===== config.mk =====
export PLATFORM = ihp-sg13g2
export DESIGN_NAME = alu_div_sequencer
export DESIGN_NICKNAME = d
export VERILOG_FILES = /design/src/rtl/alu_div_sequencer_pkg.sv /design/src/rtl/alu_div_sequencer_sub_borrow_w.sv /design/src/rtl/alu_div_sequencer.sv
export SDC_FILE = /design/constraint.sdc
export NUM_CORES = 1
export LEC_CHECK = 0
export BUFFER_PORTS_ARGS = -buffer_cell sg13g2_buf_2
export CORE_MARGIN = 20
export CORE_UTILIZATION = 60
export CTS_BUF_LIST = sg13g2_buf_2
export DETAILED_ROUTE_END_ITERATION = 10
export HOLD_SLACK_MARGIN = 0.12
export PLACE_DENSITY = 0.82
export RECOVER_POWER = 25
export SLEW_MARGIN = 0
export SYNTH_ARGS = -nofsm -noshare
export SYNTH_HDL_FRONTEND = slang
export SYNTH_HIERARCHICAL = 1
export SYNTH_SLANG_ARGS = --single-unit
export TNS_END_PERCENT = 10

===== constraint.sdc =====
create_clock -name clk -period 3.8 [get_ports clk]
set_input_delay 0.38 -clock clk [delete_from_list [all_inputs] [get_ports clk]]
set_output_delay 0.38 -clock clk [all_outputs]
set_load 0.03 [all_outputs]

===== src/rtl/alu_div_sequencer_pkg.sv =====
// Shared definitions for the multi-cycle divide sequencer: FSM encoding,
// divide opcodes and default sizing.
package alu_div_sequencer_pkg;

  localparam int DEF_WIDTH = 32;
  localparam int DEF_CNT_W = 6;

  localparam logic [3:0] ALU_DIV  = 4'hC;
  localparam logic [3:0] ALU_DIVU = 4'hD;

  typedef enum logic [1:0] {
    ST_IDLE = 2'd0,
    ST_ITER = 2'd1,
    ST_FIX  = 2'd2,
    ST_DONE = 2'd3
  } state_t;

endpackage


===== src/rtl/alu_div_sequencer_sub_borrow_w.sv =====
// N-bit ripple subtractor: o_diff = i_r1 + ~i_r2 + i_cin.
// o_cout == 0 means a borrow occurred (i_r1 < i_r2 when i_cin == 1).
module sub_borrow_w #(
  parameter int N = 33
) (
  input  logic [N-1:0] i_r1,
  input  logic [N-1:0] i_r2,
  input  logic         i_cin,
  output logic [N-1:0] o_diff,
  output logic         o_cout
);

  logic [N:0] w_c;

  assign w_c[0] = i_cin;

  for (genvar g = 0; g < N; g++) begin : g_bit
    logic w_b;
    assign w_b       = ~i_r2[g];
    assign o_diff[g] = i_r1[g] ^ w_b ^ w_c[g];
    assign w_c[g+1]  = (i_r1[g] & w_b) | (w_c[g] & (i_r1[g] ^ w_b));
  end

  assign o_cout = w_c[N];

endmodule


===== src/rtl/alu_div_sequencer.sv =====
// Restoring divider: one shared subtractor iterated WIDTH times, then a sign
// fix-up cycle. Handshake: a transfer happens on any edge where valid && ready.
module alu_div_sequencer
  import alu_div_sequencer_pkg::*;
#(
  parameter int WIDTH = DEF_WIDTH,
  parameter int CNT_W = DEF_CNT_W
) (
  input  logic             clk,
  input  logic             reset,
  input  logic             in_valid,
  output logic             in_ready,
  input  logic             in_signed,
  input  logic [WIDTH-1:0] in_dividend,
  input  logic [WIDTH-1:0] in_divisor,
  output logic             out_valid,
  input  logic             out_ready,
  output logic [WIDTH-1:0] out_quot,
  output logic [WIDTH-1:0] out_rem,
  output logic             out_dbz,
  output logic [1:0]       o_dbg_state
);

  state_t           r_state;
  state_t           w_next;
  logic [CNT_W-1:0] r_cnt;
  logic [WIDTH-1:0] r_rem;
  logic [WIDTH-1:0] r_quo;
  logic [WIDTH-1:0] r_div;
  logic [WIDTH-1:0] r_dividend;
  logic             r_sign_q;
  logic             r_sign_r;
  logic             r_dbz;
  logic [WIDTH-1:0] r_out_quot;
  logic [WIDTH-1:0] r_out_rem;
  logic             r_out_valid;
  logic             r_out_dbz;

  logic             w_accept;
  logic             w_last;
  logic             w_a_neg;
  logic             w_b_neg;
  logic [WIDTH-1:0] w_a_mag;
  logic [WIDTH-1:0] w_b_mag;
  logic             w_div_zero;
  logic [WIDTH:0]   w_rem_sh;
  logic [WIDTH:0]   w_trial;
  logic             w_cout;
  logic             w_fits;

  assign w_accept   = in_valid && (r_state == ST_IDLE);
  assign w_last     = (r_cnt == CNT_W'(WIDTH - 1));
  assign w_a_neg    = in_signed & in_dividend[WIDTH-1];
  assign w_b_neg    = in_signed & in_divisor[WIDTH-1];
  assign w_a_mag    = w_a_neg ? -in_dividend : in_dividend;
  assign w_b_mag    = w_b_neg ? -in_divisor : in_divisor;
  assign w_div_zero = (in_divisor == '0);

  // Partial remainder is WIDTH+1 bits wide once the quotient MSB shifts in.
  assign w_rem_sh = {r_rem, r_quo[WIDTH-1]};

  sub_borrow_w #(.N(WIDTH + 1)) u_sub (
    .i_r1   (w_rem_sh),
    .i_r2   ({1'b0, r_div}),
    .i_cin  (1'b1),
    .o_diff (w_trial),
    .o_cout (w_cout)
  );

  // With no borrow the difference is below the divisor, so its MSB is zero.
  assign w_fits = w_cout & ~w_trial[WIDTH];

  always_comb begin
    w_next = r_state;
    case (r_state)
      ST_IDLE: if (in_valid) w_next = w_div_zero ? ST_FIX : ST_ITER;
      ST_ITER: if (w_last) w_next = ST_FIX;
      ST_FIX:  w_next = ST_DONE;
      ST_DONE: if (out_ready) w_next = ST_IDLE;
      default: w_next = ST_IDLE;
    endcase
  end

  always_ff @(posedge clk) begin
    if (reset) r_state <= ST_IDLE;
    else       r_state <= w_next;
  end

  always_ff @(posedge clk) begin
    if (reset) begin
      r_cnt       <= '0;
      r_rem       <= '0;
      r_quo       <= '0;
      r_div       <= '0;
      r_dividend  <= '0;
      r_sign_q    <= 1'b0;
      r_sign_r    <= 1'b0;
      r_dbz       <= 1'b0;
      r_out_quot  <= '0;
      r_out_rem   <= '0;
      r_out_valid <= 1'b0;
      r_out_dbz   <= 1'b0;
    end else begin
      case (r_state)
        ST_IDLE: begin
          if (w_accept) begin
            r_cnt      <= '0;
            r_rem      <= '0;
            r_quo      <= w_a_mag;
            r_div      <= w_b_mag;
            r_dividend <= in_dividend;
            r_sign_q   <= w_a_neg ^ w_b_neg;
            r_sign_r   <= w_a_neg;
            r_dbz      <= w_div_zero;
          end
        end
        ST_ITER: begin
          r_rem <= w_fits ? w_trial[WIDTH-1:0] : w_rem_sh[WIDTH-1:0];
          r_quo <= {r_quo[WIDTH-2:0], w_fits};
          r_cnt <= r_cnt + CNT_W'(1);
        end
        ST_FIX: begin
          r_out_valid <= 1'b1;
          r_out_dbz   <= r_dbz;
          // Divide-by-zero returns all-ones and the untouched dividend bits.
          if (r_dbz) begin
            r_out_quot <= '1;
            r_out_rem  <= r_dividend;
          end else begin
            r_out_quot <= r_sign_q ? -r_quo : r_quo;
            r_out_rem  <= r_sign_r ? -r_rem : r_rem;
          end
        end
        ST_DONE: begin
          if (out_ready) r_out_valid <= 1'b0;
        end
        default: ;
      endcase
    end
  end

  assign in_ready    = (r_state == ST_IDLE);
  assign out_valid   = r_out_valid;
  assign out_quot    = r_out_quot;
  assign out_rem     = r_out_rem;
  assign out_dbz     = r_out_dbz;
  assign o_dbg_state = r_state;

endmodule


==> results of run 1 <==
[area by class of cell]
class / instances / share of cell area [%]
Tie cell: 211 / 5.49
Clock buffer: 57 / 1.85
Inverter: 56 / 1.09
Clock inverter: 30 / 0.624
Sequential cell: 205 / 36.0
Timing Repair Buffer: 315 / 9.50
Multi-Input combinational cell: 1261 / 45.5
[logic make-up after synthesis]
| logic type | synth area share, % |
|---|---|
| AND/OR/NAND/NOR | 20.8 |
| AO/OA/AOI/OAI | 19.0 |
| flip-flops | 41.4 |
| buffers and inverters | 6.12 |
| XOR/XNOR | 9.76 |
| multiplexers | 2.85 |
| other | 0.0599 |
[final timing paths]
check | end | startpoint | slack (ns) | depth (start not counted)
max | r_rem[9] | r_rem[13] | 0.53 | 20
min | r_dividend[27] | in_dividend[27] | 0.16 | 3
max reg2reg | r_rem[9] | r_rem[13] | 0.53 | 20
min reg2reg | out_rem[6] | out_rem[6] | 0.29 | 2
[sequential cells by signal (all words and copies together), names as in the netlist]
| name | count |
|---|---|
| r_div | 32 |
| out_valid | 1 |
| o_dbg_state | 2 |
| r_sign_r | 1 |
| out_dbz | 1 |
| r_sign_q | 1 |
| out_rem | 32 |
| r_rem | 32 |
| r_dbz | 1 |
| out_quot | 32 |
| r_quo | 32 |
| r_cnt | 6 |
| r_dividend | 32 |
[layout by cell type, fill, tap and decap left out, types with 2 or more instances in the layout]
| cell | netlist | routed |
|---|---|---|
| sg13g2_buf_1 | 122 | 217 |
| sg13g2_tiehi | 1 | 208 |
| sg13g2_dfrbpq_1 | 205 | 205 |
| sg13g2_o21ai_1 | 188 | 188 |
| sg13g2_a21oi_1 | 186 | 186 |
| sg13g2_nand2_1 | 179 | 179 |
| sg13g2_nor2_1 | 145 | 145 |
| sg13g2_buf_2 | 10 | 129 |
| sg13g2_xnor2_1 | 104 | 104 |
| sg13g2_inv_1 | 56 | 80 |
| sg13g2_xor2_1 | 59 | 59 |
| sg13g2_nor3_1 | 55 | 55 |
| sg13g2_a22oi_1 | 48 | 48 |
| sg13g2_nand3_1 | 41 | 41 |
| sg13g2_mux2_1 | 38 | 38 |
| sg13g2_nand2b_1 | 37 | 37 |
| sg13g2_nor2b_1 | 35 | 35 |
| sg13g2_a221oi_1 | 26 | 26 |
| sg13g2_dlygate4sd3_1 | 0 | 25 |
| sg13g2_a21o_1 | 23 | 23 |
| sg13g2_or2_1 | 18 | 18 |
| sg13g2_and2_1 | 12 | 12 |
| sg13g2_nor4_1 | 11 | 11 |
| sg13g2_or4_1 | 11 | 11 |
| sg13g2_nand4_1 | 9 | 9 |
| sg13g2_and3_1 | 9 | 9 |
| sg13g2_nor4_2 | 7 | 7 |
| sg13g2_or3_1 | 6 | 6 |
| sg13g2_inv_2 | 0 | 6 |
| sg13g2_and4_1 | 3 | 3 |
| sg13g2_tielo | 1 | 3 |
| sg13g2_nand2_2 | 2 | 2 |
| sg13g2_nand3b_1 | 2 | 2 |
| sg13g2_nor3_2 | 2 | 2 |
[per-stage QoR]
stage	util, %	worst slack [ns]	instances
2_1_floorplan	-	1.23	1874
6_report	70.8	0.527	2135
3_3_place_gp	68.3	0.799	2023
5_1_grt	70.8	0.229	2135
3_5_place_dp	68.3	0.634	2023
4_1_cts	70.1	0.588	2110
[metal layers]
layer / wire (um) / share of wire (%)
Metal2: 27300 / 50
Metal3: 23600 / 44
Metal4: 3260 / 6.0
Metal5: 63 / 0.12
[worst max-delay path, cell delays in order (launching register included)]
cell and delay (ns):
sg13g2_dfrbpq_1 0.20, sg13g2_buf_1 0.18, sg13g2_inv_1 0.08, sg13g2_nor4_2 0.17, sg13g2_nor3_1 0.10, sg13g2_a221oi_1 0.18, sg13g2_o21ai_1 0.10, sg13g2_o21ai_1 0.16
sg13g2_a21oi_1 0.13, sg13g2_o21ai_1 0.14, sg13g2_a22oi_1 0.11, sg13g2_nor2_2 0.10, sg13g2_a21oi_2 0.08, sg13g2_o21ai_1 0.15, sg13g2_a21o_1 0.14, sg13g2_nor2b_1 0.29
sg13g2_buf_1 0.28, sg13g2_buf_2 0.21, sg13g2_mux2_1 0.20, sg13g2_a22oi_1 0.08, sg13g2_nor2_1 0.05
[power by group]
group	internal (mW)	switching, mW
combinational	0.240	0.414
clock	0.320	0.560
sequential	3.05	0.0694
total	3.61	1.04
==> summary.txt, run 1 <==
Clock tree
  – Hold bufs inserted after CTS: 0
  – Maximum count of clock buffers along a single path: 3
  – Clk root buf: sg13g2_buf_2
  – Post-CTS setup buffers: 0
  – Skew-Pair Late Insertion Delay: 0.46 ns
  – CTS tree: done
  – Number of buffers inserted during clock tree synthesis: 56
  – # resized after CTS: 0
  – H-tree lvl count: 3
  – CTS clk-pin slew, worst paths: 0.05 ns
  – CTS sink count: 205

Die
  – Boundary pin count: 138
  – Number of placement rows: 52
  – Placeable core region: 0.0394 mm2
  – Die Ht: 241 um
  – Die area: 0.0581 mm2
  – Initial Utilization: 61.5%
  – DIE WIDTH: 241 um
  – Inserted tap cell count: 0

STA
  – Pins over their fanout limit: 0
  – Tightest hold margin: 0.159 ns
  – Part of the cycle the worst path needs: 86.1%
  – Final count of pins violating max slew: 0
  – Final sum of negative setup slack: 0 ns
  – Worst-Margin Slew: 0.590 ns
  – Count of endpoints failing setup in the final report: 0
  – Final clock skew: 0.0398 ns
  – Slew Limit Headroom: 76.5%
  – Setup repair after global routing missed its margin: no
  – Post-layout minimum cycle time: 3.27 ns
  – Final hold violation count: 0
  – Maximum clock rate: 306 MHz

Worst hold path
  – Type of the tightest min-delay check: input pin to flip-flop

Global route
  – Overall fraction of global-route tracks in use: 11.9%
  – Via count of the first global-routing pass: 12400
  – Wire length of the first global-routing pass: 82700 um
  – Initial antenna violation count: 1
  – Pin count of the biggest net entering global routing: 9
  – GR peak layer: Metal2
  – Remaining global-route overflow: 0
  – Global-route track usage on Metal2: 29.9%
  – Grt Metal3 use: 18.7%
  – Metal4 track utilization from global routing: 0.375%

Power and ir drop
  – Leakage power of the design: 836 nW
  – Final Power: 4.65 mW
  – Power density over the cells: 167 mW/mm2
  – Peak supply drop: 0.00365 V

Logic synthesis
  – Netlist Area Pre-Place: 0.0242 mm2
  – Most numerous cell types in the synthesized netlist: 205 x sg13g2_dfrbpq_1, 188 x sg13g2_o21ai_1, 186 x sg13g2_a21oi_1, 179 x sg13g2_nand2_1, 145 x sg13g2_nor2_1
  – Most frequent cell after synthesis: sg13g2_dfrbpq_1
  – Mean post-synth cell area: 14.6 um2
  – Synthesis warning total: 4
  – Gate count after technology mapping: 1665
  – Yosys reg bits: 205
  – Largest cells by area after synthesis: sg13g2_dfrbpq_1 41%, sg13g2_o21ai_1 7.0%, sg13g2_a21oi_1 7.0%
  – Proportion of synthesized chip area in sequential cells: 41.4%
  – Post-synthesis cell type with the largest combined area: sg13g2_dfrbpq_1
  – Number of distinct library cells after synthesis: 40
  – Post-synth top area share: 41.4%
  – Main flop type after synthesis: sg13g2_dfrbpq_1

Worst setup path
  – Arrival time of data at the critical path endpoint: 3.59 ns
  – Critical Path Source Type: flip-flop
  – Worst path required time: 4.12 ns
  – Critical path endpoint category: flip-flop
  – WS Path Type: flip-flop to flip-flop
  – Critical path fanouts, max: 8

Drt
  – Routed wirelength normalized by instance count: 25.4 um
  – Residual antenna-violating net count after detailed routing: 0
  – WL final: 54100 um
  – Detailed-route via count: 13000
  – Number of iterations in the first detailed-routing pass: 5
  – DR DRC count: 0
  – Number of DRC violations after detailed-routing iteration 0: 968
  – Drt via density: 6.09

Layout
  – Layout net count: 2175
  – Number of fillers in the final layout: 1958
  – Area of the multi-input gates: 0.0127 mm2
  – Proportion of layout cells with a drive suffix above 1: 7.12%
  – Diode count: 0
  – Sequential cell area: 0.0100 mm2
  – Layout Cell Area excl Fill: 0.0279 mm2
  – Signed area change from the synthesized netlist to the final layout: 15.2%

Flow run
  – Number of maximum-capacitance constraint violations: 0

Place
  – Post-placement cell area: 0.0269 mm2
  – Number of port buffers: 137
  – Global placement routability congestion: 0.548
  – Half-perimeter wire length after placement: 43500 um

Status
  – Status: finished, final reports clean
Power figures use the tool's default switching activity.
==> run 2: changes to the inputs <==
==> constraint.sdc (replaced) <==
create_clock -name clk -period 3.8 [get_ports clk]
set_input_delay 0 -clock clk [delete_from_list [all_inputs] [get_ports clk]]
set_output_delay 0 -clock clk [all_outputs]
set_load 0.03 [all_outputs]
==> run 2 against run 1 <==
  * Setup slack improved by 0.014 ns
  * Sequential cell count did not move
  * Critical path depth fell by 1
  * Combinational power rose by 11%
  * First-iteration DRC count fell by 5.3%
  * Core utilization rose by 3.7 points
  * Die area did not move
  * Non-clock buffer count rose by 87
  * Cell count rose by 4.4%
  * Largest power group unchanged
==> summary.txt, run 2 (synthesized netlist as in run 1, its figures left out) <==
Status
  – Status: finished, final reports clean

Layout
  – Area of the multi-input gates: 0.0127 mm2 (unchanged)
  – Signed area change from the synthesized netlist to the final layout: 21.3%
  – Commonest non-fill, non-tap cell in the layout: sg13g2_buf_1
  – Sequential cell area: 0.0100 mm2 (unchanged)
  – Layout net count: 2264 (+4.1%)
  – Number of fillers in the final layout: 1811 (-7.5%)
  – Most frequent cells in the layout: 221 x sg13g2_buf_1, 208 x sg13g2_tiehi, 205 x sg13g2_dfrbpq_1
  – Proportion of layout cells with a drive suffix above 1: 7.22% (+0.10 points)
  – Diode count: 0 (unchanged)

Place
  – Half-perimeter wire length after placement: 43000 um (-1.2%)
  – Number of port buffers: 137 (unchanged)
  – Global placement routability congestion: 0.541 (-1.2%)

Worst setup path
  – Worst path required time: 4.13 ns (about the same)
  – Critical path endpoint category: flip-flop
  – Number of cells traversed by the worst register-to-register path: 19 (-5.0%)
  – Critical path fanouts, max: 8 (unchanged)
  – WS Path Type: flip-flop to flip-flop
  – Critical Path Source Type: flip-flop
  – Arrival time of data at the critical path endpoint: 3.59 ns (about the same)

Die
  – Die area: 0.0581 mm2 (unchanged)
  – Initial Utilization: 61.5% (unchanged)
  – Placeable core region: 0.0394 mm2 (unchanged)
  – Inserted tap cell count: 0 (unchanged)
  – Number of placement rows: 52 (unchanged)
  – Die Ht: 241 um (unchanged)
  – DIE WIDTH: 241 um (unchanged)
  – Boundary pin count: 138 (unchanged)

Global route
  – Wire length of the first global-routing pass: 87500 um (+5.8%)
  – Pin count of the biggest net entering global routing: 9 (unchanged)
  – Via count of the first global-routing pass: 12900 (+4.5%)
  – Overall fraction of global-route tracks in use: 12.6% (+0.72 points)
  – Initial antenna violation count: 1 (unchanged)
  – Remaining global-route overflow: 0 (unchanged)

Drt
  – Routed wirelength normalized by instance count: 25.5 um (+0.64%)
  – DR DRC count: 0 (unchanged)
  – Number of DRC violations after detailed-routing iteration 0: 917 (-5.3%)
  – Detailed-route via count: 13400 (+3.4%)
  – Number of iterations in the first detailed-routing pass: 5 (unchanged)
  – WL final: 56900 um (+5.1%)
  – Drt via density: 6.03 (-0.92%)
  – Residual antenna-violating net count after detailed routing: 0 (unchanged)

Clock tree
  – CTS clk-pin slew, worst paths: 0.06 ns (about the same)
  – Maximum count of clock buffers along a single path: 3 (unchanged)
  – CTS tree: done
  – Number of buffers inserted during clock tree synthesis: 58 (+3.6%)
  – Post-CTS setup buffers: 0 (unchanged)
  – Skew-Pair Late Insertion Delay: 0.46 ns (about the same)
  – H-tree lvl count: 3 (unchanged)
  – # resized after CTS: 0 (unchanged)
  – CTS sink count: 205 (unchanged)
  – Clk root buf: sg13g2_buf_2

Power and ir drop
  – Part of the power in the clock network: 19.7% (+0.8 points)
  – Peak supply drop: 0.00444 V (+22%)
  – Switching power: 1.08 mW (+4.0%)
  – Power density over the cells: 163 mW/mm2 (-2.2%)
  – Combinational share of power: 15.2% (+1.1 points)
  – Final Power: 4.79 mW (+3.0%)
  – Proportion of total power due to net switching: 22.6% (+0.21 points)
  – Portion of total power attributed to sequential cells: 65.1% (-1.9 points)
  – Internal power of the cells: 3.71 mW (+2.8%)
  – Leakage power of the design: 787 nW (-5.9%)

STA
  – Final hold violation count: 0 (unchanged)
  – Worst-Margin Slew: 0.513 ns (-0.0768 ns)
  – Slew Limit Headroom: 79.5% (+3.1 points)
  – Post-layout minimum cycle time: 3.26 ns (-0.0140 ns)
  – Final sum of negative setup slack: 0 ns (unchanged)
  – Count of endpoints failing setup in the final report: 0 (unchanged)
  – Final count of pins violating max slew: 0 (unchanged)
  – Maximum clock rate: 307 MHz (+0.43%)
  – Part of the cycle the worst path needs: 85.8% (-0.37 points)
  – Final clock skew: 0.0464 ns (+0.00669 ns)
  – Setup repair after global routing missed its margin: no
  – Pins over their fanout limit: 0 (unchanged)

Worst hold path
  – Number of stages on the worst hold path: 4 (+1)
  – Type of the tightest min-delay check: input pin to flip-flop

Flow run
  – Number of maximum-capacitance constraint violations: 0 (unchanged)
-- run 2: changes by cell type in the layout (fill, tap and decap cells not counted), sizes merged --
cell	delta
inv	-1
buf	+9
dlygate4sd3	+86
-- run 2: power groups by stage --
stage          Sequential [mW]  Clock [mW]  Combinational [mW]
2_1_floorplan             3.17           0               0.422
3_3_place_gp              3.16           0               0.611
3_5_place_dp              3.17           0               0.627
4_1_cts                   3.12       0.921               0.709
5_1_grt                   3.12        1.03               0.792
6_report                  3.12       0.946               0.729
-- run 2: worst max-delay path: stages, from the launching register on --
cell,delay [ns]
sg13g2_dfrbpq_1,0.29
sg13g2_xnor2_1,0.17
sg13g2_and3_1,0.16
sg13g2_o21ai_1,0.11
sg13g2_nand2_2,0.09
sg13g2_a221oi_1,0.18
sg13g2_o21ai_1,0.21
sg13g2_a21oi_1,0.14
sg13g2_o21ai_1,0.15
sg13g2_a22oi_1,0.11
sg13g2_nor2_2,0.09
sg13g2_a21oi_2,0.08
sg13g2_o21ai_1,0.16
sg13g2_a21o_1,0.15
sg13g2_nor2b_1,0.22
sg13g2_buf_1,0.23
sg13g2_buf_1,0.25
sg13g2_mux2_1,0.22
sg13g2_a22oi_1,0.09
sg13g2_nor2_1,0.05
-- run 2: path summary, 6_finish.rpt --
kind / from / to / slack (ns)
worst max-delay path: r_rem[2] / r_rem[2] / 0.54
worst min-delay path: in_dividend[22] / r_dividend[22] / 0.18
worst max register to register: r_rem[2] / r_rem[2] / 0.54
worst min register to register: out_rem[30] / out_rem[30] / 0.30
-- run 2: per-stage QoR --
stage	util, %	instance area [um2]	setup slack [ns]	instances	hold WS (ns)
floorplan	-	25800	1.23	1874	0.106
global placement	68.3	26900	0.858	2024	0.205
detailed placement	68.3	26900	0.664	2024	0.209
CTS	74.8	29500	0.620	2228	0.155
global route	74.5	29400	0.277	2229	0.124
finish	74.5	29400	0.541	2229	0.179
-- run 2: routing by layer --
| metal | GRT usage, % | wire length (um) | vias to the layer above |
|---|---|---|---|
| Metal1 | - | - | 6740 |
| Metal2 | 32.7 | 29100 | 6148 |
| Metal3 | 19.0 | 24400 | 546 |
| Metal4 | 0.428 | 3420 | 5 |
| Metal5 | 0 | 17 | - |
-- run 2: final cells by class --
class	count	area share, %
clock inverters	29	0.611
clock buffers	65	2.01
flip-flops and latches	205	34.2
multi-input cells	1261	43.2
tie cells	211	5.21
inverters	56	1.04
repair buffers	402	13.8
-- run 2: timing repair --
| item | in CTS | in global routing |
|---|---|---|
| setup endpoints to repair | 0 | 0 |
| hold buffers | 110 | 1 |
| endpoints found under the hold margin | 115 | 1 |
==> run 3: changes to the inputs <==
--- a/config.mk
+++ b/config.mk
@@ -5,13 +5,14 @@
 export SDC_FILE = /design/constraint.sdc
 export NUM_CORES = 1
 export LEC_CHECK = 0
+export ABC_AREA = 1
 export BUFFER_PORTS_ARGS = -buffer_cell sg13g2_buf_2
 export CORE_MARGIN = 20
 export CORE_UTILIZATION = 60
 export CTS_BUF_LIST = sg13g2_buf_2
 export DETAILED_ROUTE_END_ITERATION = 10
 export HOLD_SLACK_MARGIN = 0.12
-export PLACE_DENSITY = 0.82
+export PLACE_DENSITY = 0.83
 export RECOVER_POWER = 25
 export SLEW_MARGIN = 0
 export SYNTH_ARGS = -nofsm -noshare
==> run 3 against run 2 <==
  * Maximum frequency fell by 22%
  * Via count fell by 4.0%
  * Highest routed layer unchanged
  * The run now ends with setup timing unresolved
  * Clock skew fell by 0.018 ns
  * Global-route usage fell by 0.35 points
  * Sequential power rose by 2%
  * Largest cell class unchanged
  * Critical endpoint is now r_rem[13]
==> summary.txt, run 3 <==
Status
  – Status: finished with violations
  – Failing checks: setup timing

Layout
  – Layout Cell Area excl Fill: 0.0287 mm2 (-2.4%)
  – Diode count: 0 (unchanged)
  – Proportion of layout cells with a drive suffix above 1: 11.8% (+4.6 points)
  – Sequential cell area: 0.0100 mm2 (about the same)
  – Signed area change from the synthesized netlist to the final layout: 26.2%
  – Layout net count: 2270 (+0.27%)
  – Number of fillers in the final layout: 1627 (-10%)
  – Most frequent cells in the layout: 225 x sg13g2_nand2_1, 219 x sg13g2_buf_1, 211 x sg13g2_o21ai_1
  – Number of standard cells in the final layout excluding fillers: 2231 (+0.090%)
  – Area of the multi-input gates: 0.0113 mm2 (-11%)
  – Commonest non-fill, non-tap cell in the layout: sg13g2_nand2_1

STA
  – Maximum clock rate: 240 MHz (-22%)
  – Final clock skew: 0.0280 ns (-0.0184 ns)
  – Slew Limit Headroom: 81.9% (+2.4 points)
  – Tightest hold margin: 0.161 ns (-0.0174 ns)
  – Part of the cycle the worst path needs: 110% (+24 points)
  – Slack of the critical path: -0.362 ns (-0.903 ns)
  – Count of endpoints failing setup in the final report: 33 (+33)
  – Post-layout minimum cycle time: 4.16 ns (+0.903 ns)
  – Pins over their fanout limit: 0 (unchanged)
  – Worst-Margin Slew: 0.453 ns (-0.0604 ns)
  – Setup repair after global routing missed its margin: yes
  – Final hold violation count: 0 (unchanged)
  – Final count of pins violating max slew: 0 (unchanged)

Place
  – Half-perimeter wire length after placement: 38700 um (-10%)
  – Post-placement cell area: 0.0260 mm2 (-3.4%)
  – Global placement routability congestion: 0.529 (-2.2%)
  – Number of port buffers: 137 (unchanged)
  – Setup WS pre-CTS: -0.240 ns (-0.904 ns)
  – Placed insts: 2022 (-0.099%)

Worst setup path
  – Most repeated library cell on the critical path: sg13g2_nand2_2
  – Critical Path Source Type: flip-flop
  – CP bufs+invs: 3 (+1)
  – Cell class contributing the biggest share of worst-path delay: simple AND/OR/NAND/NOR gates
  – Critical path endpoint category: flip-flop
  – WS Path Type: flip-flop to flip-flop
  – Critical path fanouts, max: 8 (unchanged)
  – Slowest cell on the critical path: sg13g2_dfrbpq_2
  – Setup slack of the most critical reg-to-reg path: -0.36 ns (-0.90 ns)
  – Number of cells traversed by the worst register-to-register path: 73 (+54)
  – Largest stage delay on the critical path: 0.22 ns (-0.07 ns)
  – Worst R2R Start: r_div[0]
  – Worst path required time: 4.10 ns (-0.03 ns)
  – Crit path from: r_div[0]
  – R2r endpoint: r_rem[13]
  – Arrival time of data at the critical path endpoint: 4.46 ns (+0.87 ns)

Clock tree
  – CTS sink count: 205 (unchanged)
  – Maximum count of clock buffers along a single path: 3 (unchanged)
  – CTS clk-pin slew, worst paths: 0.07 ns (about the same)
  – Number of buffers inserted during clock tree synthesis: 59 (+1.7%)
  – H-tree lvl count: 3 (unchanged)
  – CTS tree: done
  – Clk root buf: sg13g2_buf_2
  – Skew-Pair Late Insertion Delay: 0.45 ns (about the same)

Flow run
  – Number of maximum-capacitance constraint violations: 0 (unchanged)

Logic synthesis
  – Proportion of synthesized chip area in sequential cells: 44.2% (+2.7 points)
  – Netlist Area Pre-Place: 0.0227 mm2 (-6.2%)
  – Yosys reg bits: 205 (unchanged)
  – Most numerous cell types in the synthesized netlist: 229 x sg13g2_nand2_1, 211 x sg13g2_o21ai_1, 205 x sg13g2_dfrbpq_1, 201 x sg13g2_a21oi_1, 128 x sg13g2_inv_1
  – Main flop type after synthesis: sg13g2_dfrbpq_1
  – Post-synthesis cell type with the largest combined area: sg13g2_dfrbpq_1
  – Synthesis warning total: 4 (unchanged)
  – Most frequent cell after synthesis: sg13g2_nand2_1
  – Gate count after technology mapping: 1611 (-3.2%)
  – Post-synth top area share: 44.2% (+2.7 points)
  – Mean post-synth cell area: 14.1 um2 (-3.1%)
  – Number of distinct library cells after synthesis: 29 (-28%)
  – Largest cells by area after synthesis: sg13g2_dfrbpq_1 44%, sg13g2_o21ai_1 8.4%, sg13g2_a21oi_1 8.0%

Worst hold path
  – Type of the tightest min-delay check: input pin to flip-flop
  – Min-Delay Endpoint: r_dividend[21]
  – Worst hold path startpoint: in_dividend[21]
  – Number of stages on the worst hold path: 4 (unchanged)

Global route
  – Via count of the first global-routing pass: 12300 (-4.7%)
  – Initial antenna violation count: 0 (-1)
  – Overall fraction of global-route tracks in use: 12.3% (-0.35 points)
  – Remaining global-route overflow: 0 (unchanged)
  – Wire length of the first global-routing pass: 81500 um (-6.9%)
  – Pin count of the biggest net entering global routing: 9 (unchanged)

Drt
  – DR DRC count: 0 (unchanged)
  – Metal2 Routed Length: 28800 um (-1.1%)
  – Total Metal4 wirelength after detailed routing: 3020 um (-12%)
  – Drt via density: 5.79 (-4.0%)
  – DR WL Metal3: 20600 um (-15%)
  – Residual antenna-violating net count after detailed routing: 0 (unchanged)
  – Detailed-route via count: 12900 (-4.0%)
  – Number of DRC violations after detailed-routing iteration 0: 930 (+1.4%)
  – Routed wirelength normalized by instance count: 23.5 um (-7.9%)
  – Number of iterations in the first detailed-routing pass: 5 (unchanged)
  – WL final: 52500 um (-7.8%)

Die
  – DIE WIDTH: 235 um (-2.6%)
  – Die Ht: 235 um (-2.6%)
  – Placeable core region: 0.0367 mm2 (-6.8%)
  – Inserted tap cell count: 0 (unchanged)
  – Number of placement rows: 50 (-3.8%)
  – Die area: 0.0551 mm2 (-5.2%)
  – Boundary pin count: 138 (unchanged)
  – Initial Utilization: 61.9% (+0.42 points)

Power and ir drop
  – Final Power: 4.93 mW (+2.9%)
  – Leakage power of the design: 669 nW (-15%)
  – Peak supply drop: 0.00446 V (+0.44%)
  – Power density over the cells: 172 mW/mm2 (+5.4%)
## run 3: final cells by class
class,count,share of cell area [%]
Multi-Input combinational cell,1175,39.3
Sequential cell,205,35.0
Timing Repair Buffer,419,15.2
Tie cell,208,5.26
Inverter,133,2.62
Clock buffer,68,2.15
Clock inverter,23,0.455
## run 3: stage by stage
step / utilization (%) / setup TNS (ns)
2_1_floorplan: - / -0.991
3_3_place_gp: 70.8 / -0.0444
3_5_place_dp: 70.8 / -6.34
4_1_cts: 77.4 / -4.33
5_1_grt: 78.1 / -21.56
6_report: 78.1 / -10.13
## run 3: power breakdown
part	total, mW	switching (mW)	internal (mW)
logic	0.817	0.485	0.332
registers	3.17	0.0789	3.09
clock network	0.942	0.574	0.367
## run 3: kinds of logic (layout without fill, tap and decap cells)
kind of cell | count (synthesis) | in the layout | synth area share [%]
AO/OA/AOI/OAI | 498 | 498 | 20.8
XOR/XNOR | 132 | 132 | 8.43
buffers and inverters | 229 | 643 | 6.35
flip-flops | 205 | 205 | 44.2
other | 2 | 208 | 0.0639
AND/OR/NAND/NOR | 545 | 545 | 20.2
## run 3: how the worst max path moves through the flow
stage,endpoint,cells past startpoint
after floorplan,r_rem[11],74
after global placement,r_rem[10],74
after detailed placement,r_rem[27],74
after CTS,r_rem[7],73
after global routing,r_rem[25],74
final,r_rem[13],73
## run 3: repair_timing
action,in CTS,in global routing
resized for setup,9,17
hold endpoints to repair,114,10
setup buffers,2,7
pin swaps,2,7
hold buffers,100,10
endpoints found under the setup margin,33,33
## run 3: worst min-delay path: cells and delay by family
kind | cells | cell delay [ns]
AO/OA/AOI/OAI | 1 | 0.06
buffers and inverters | 3 | 0.52
## run 3: metal layers
layer	track usage (%)	part of all wire, %	vias to the layer above
Metal1	-	-	6500
Metal2	33.4	55	5877
Metal3	17.4	39	526
Metal4	0.255	5.8	5
Metal5	0	0.042	-
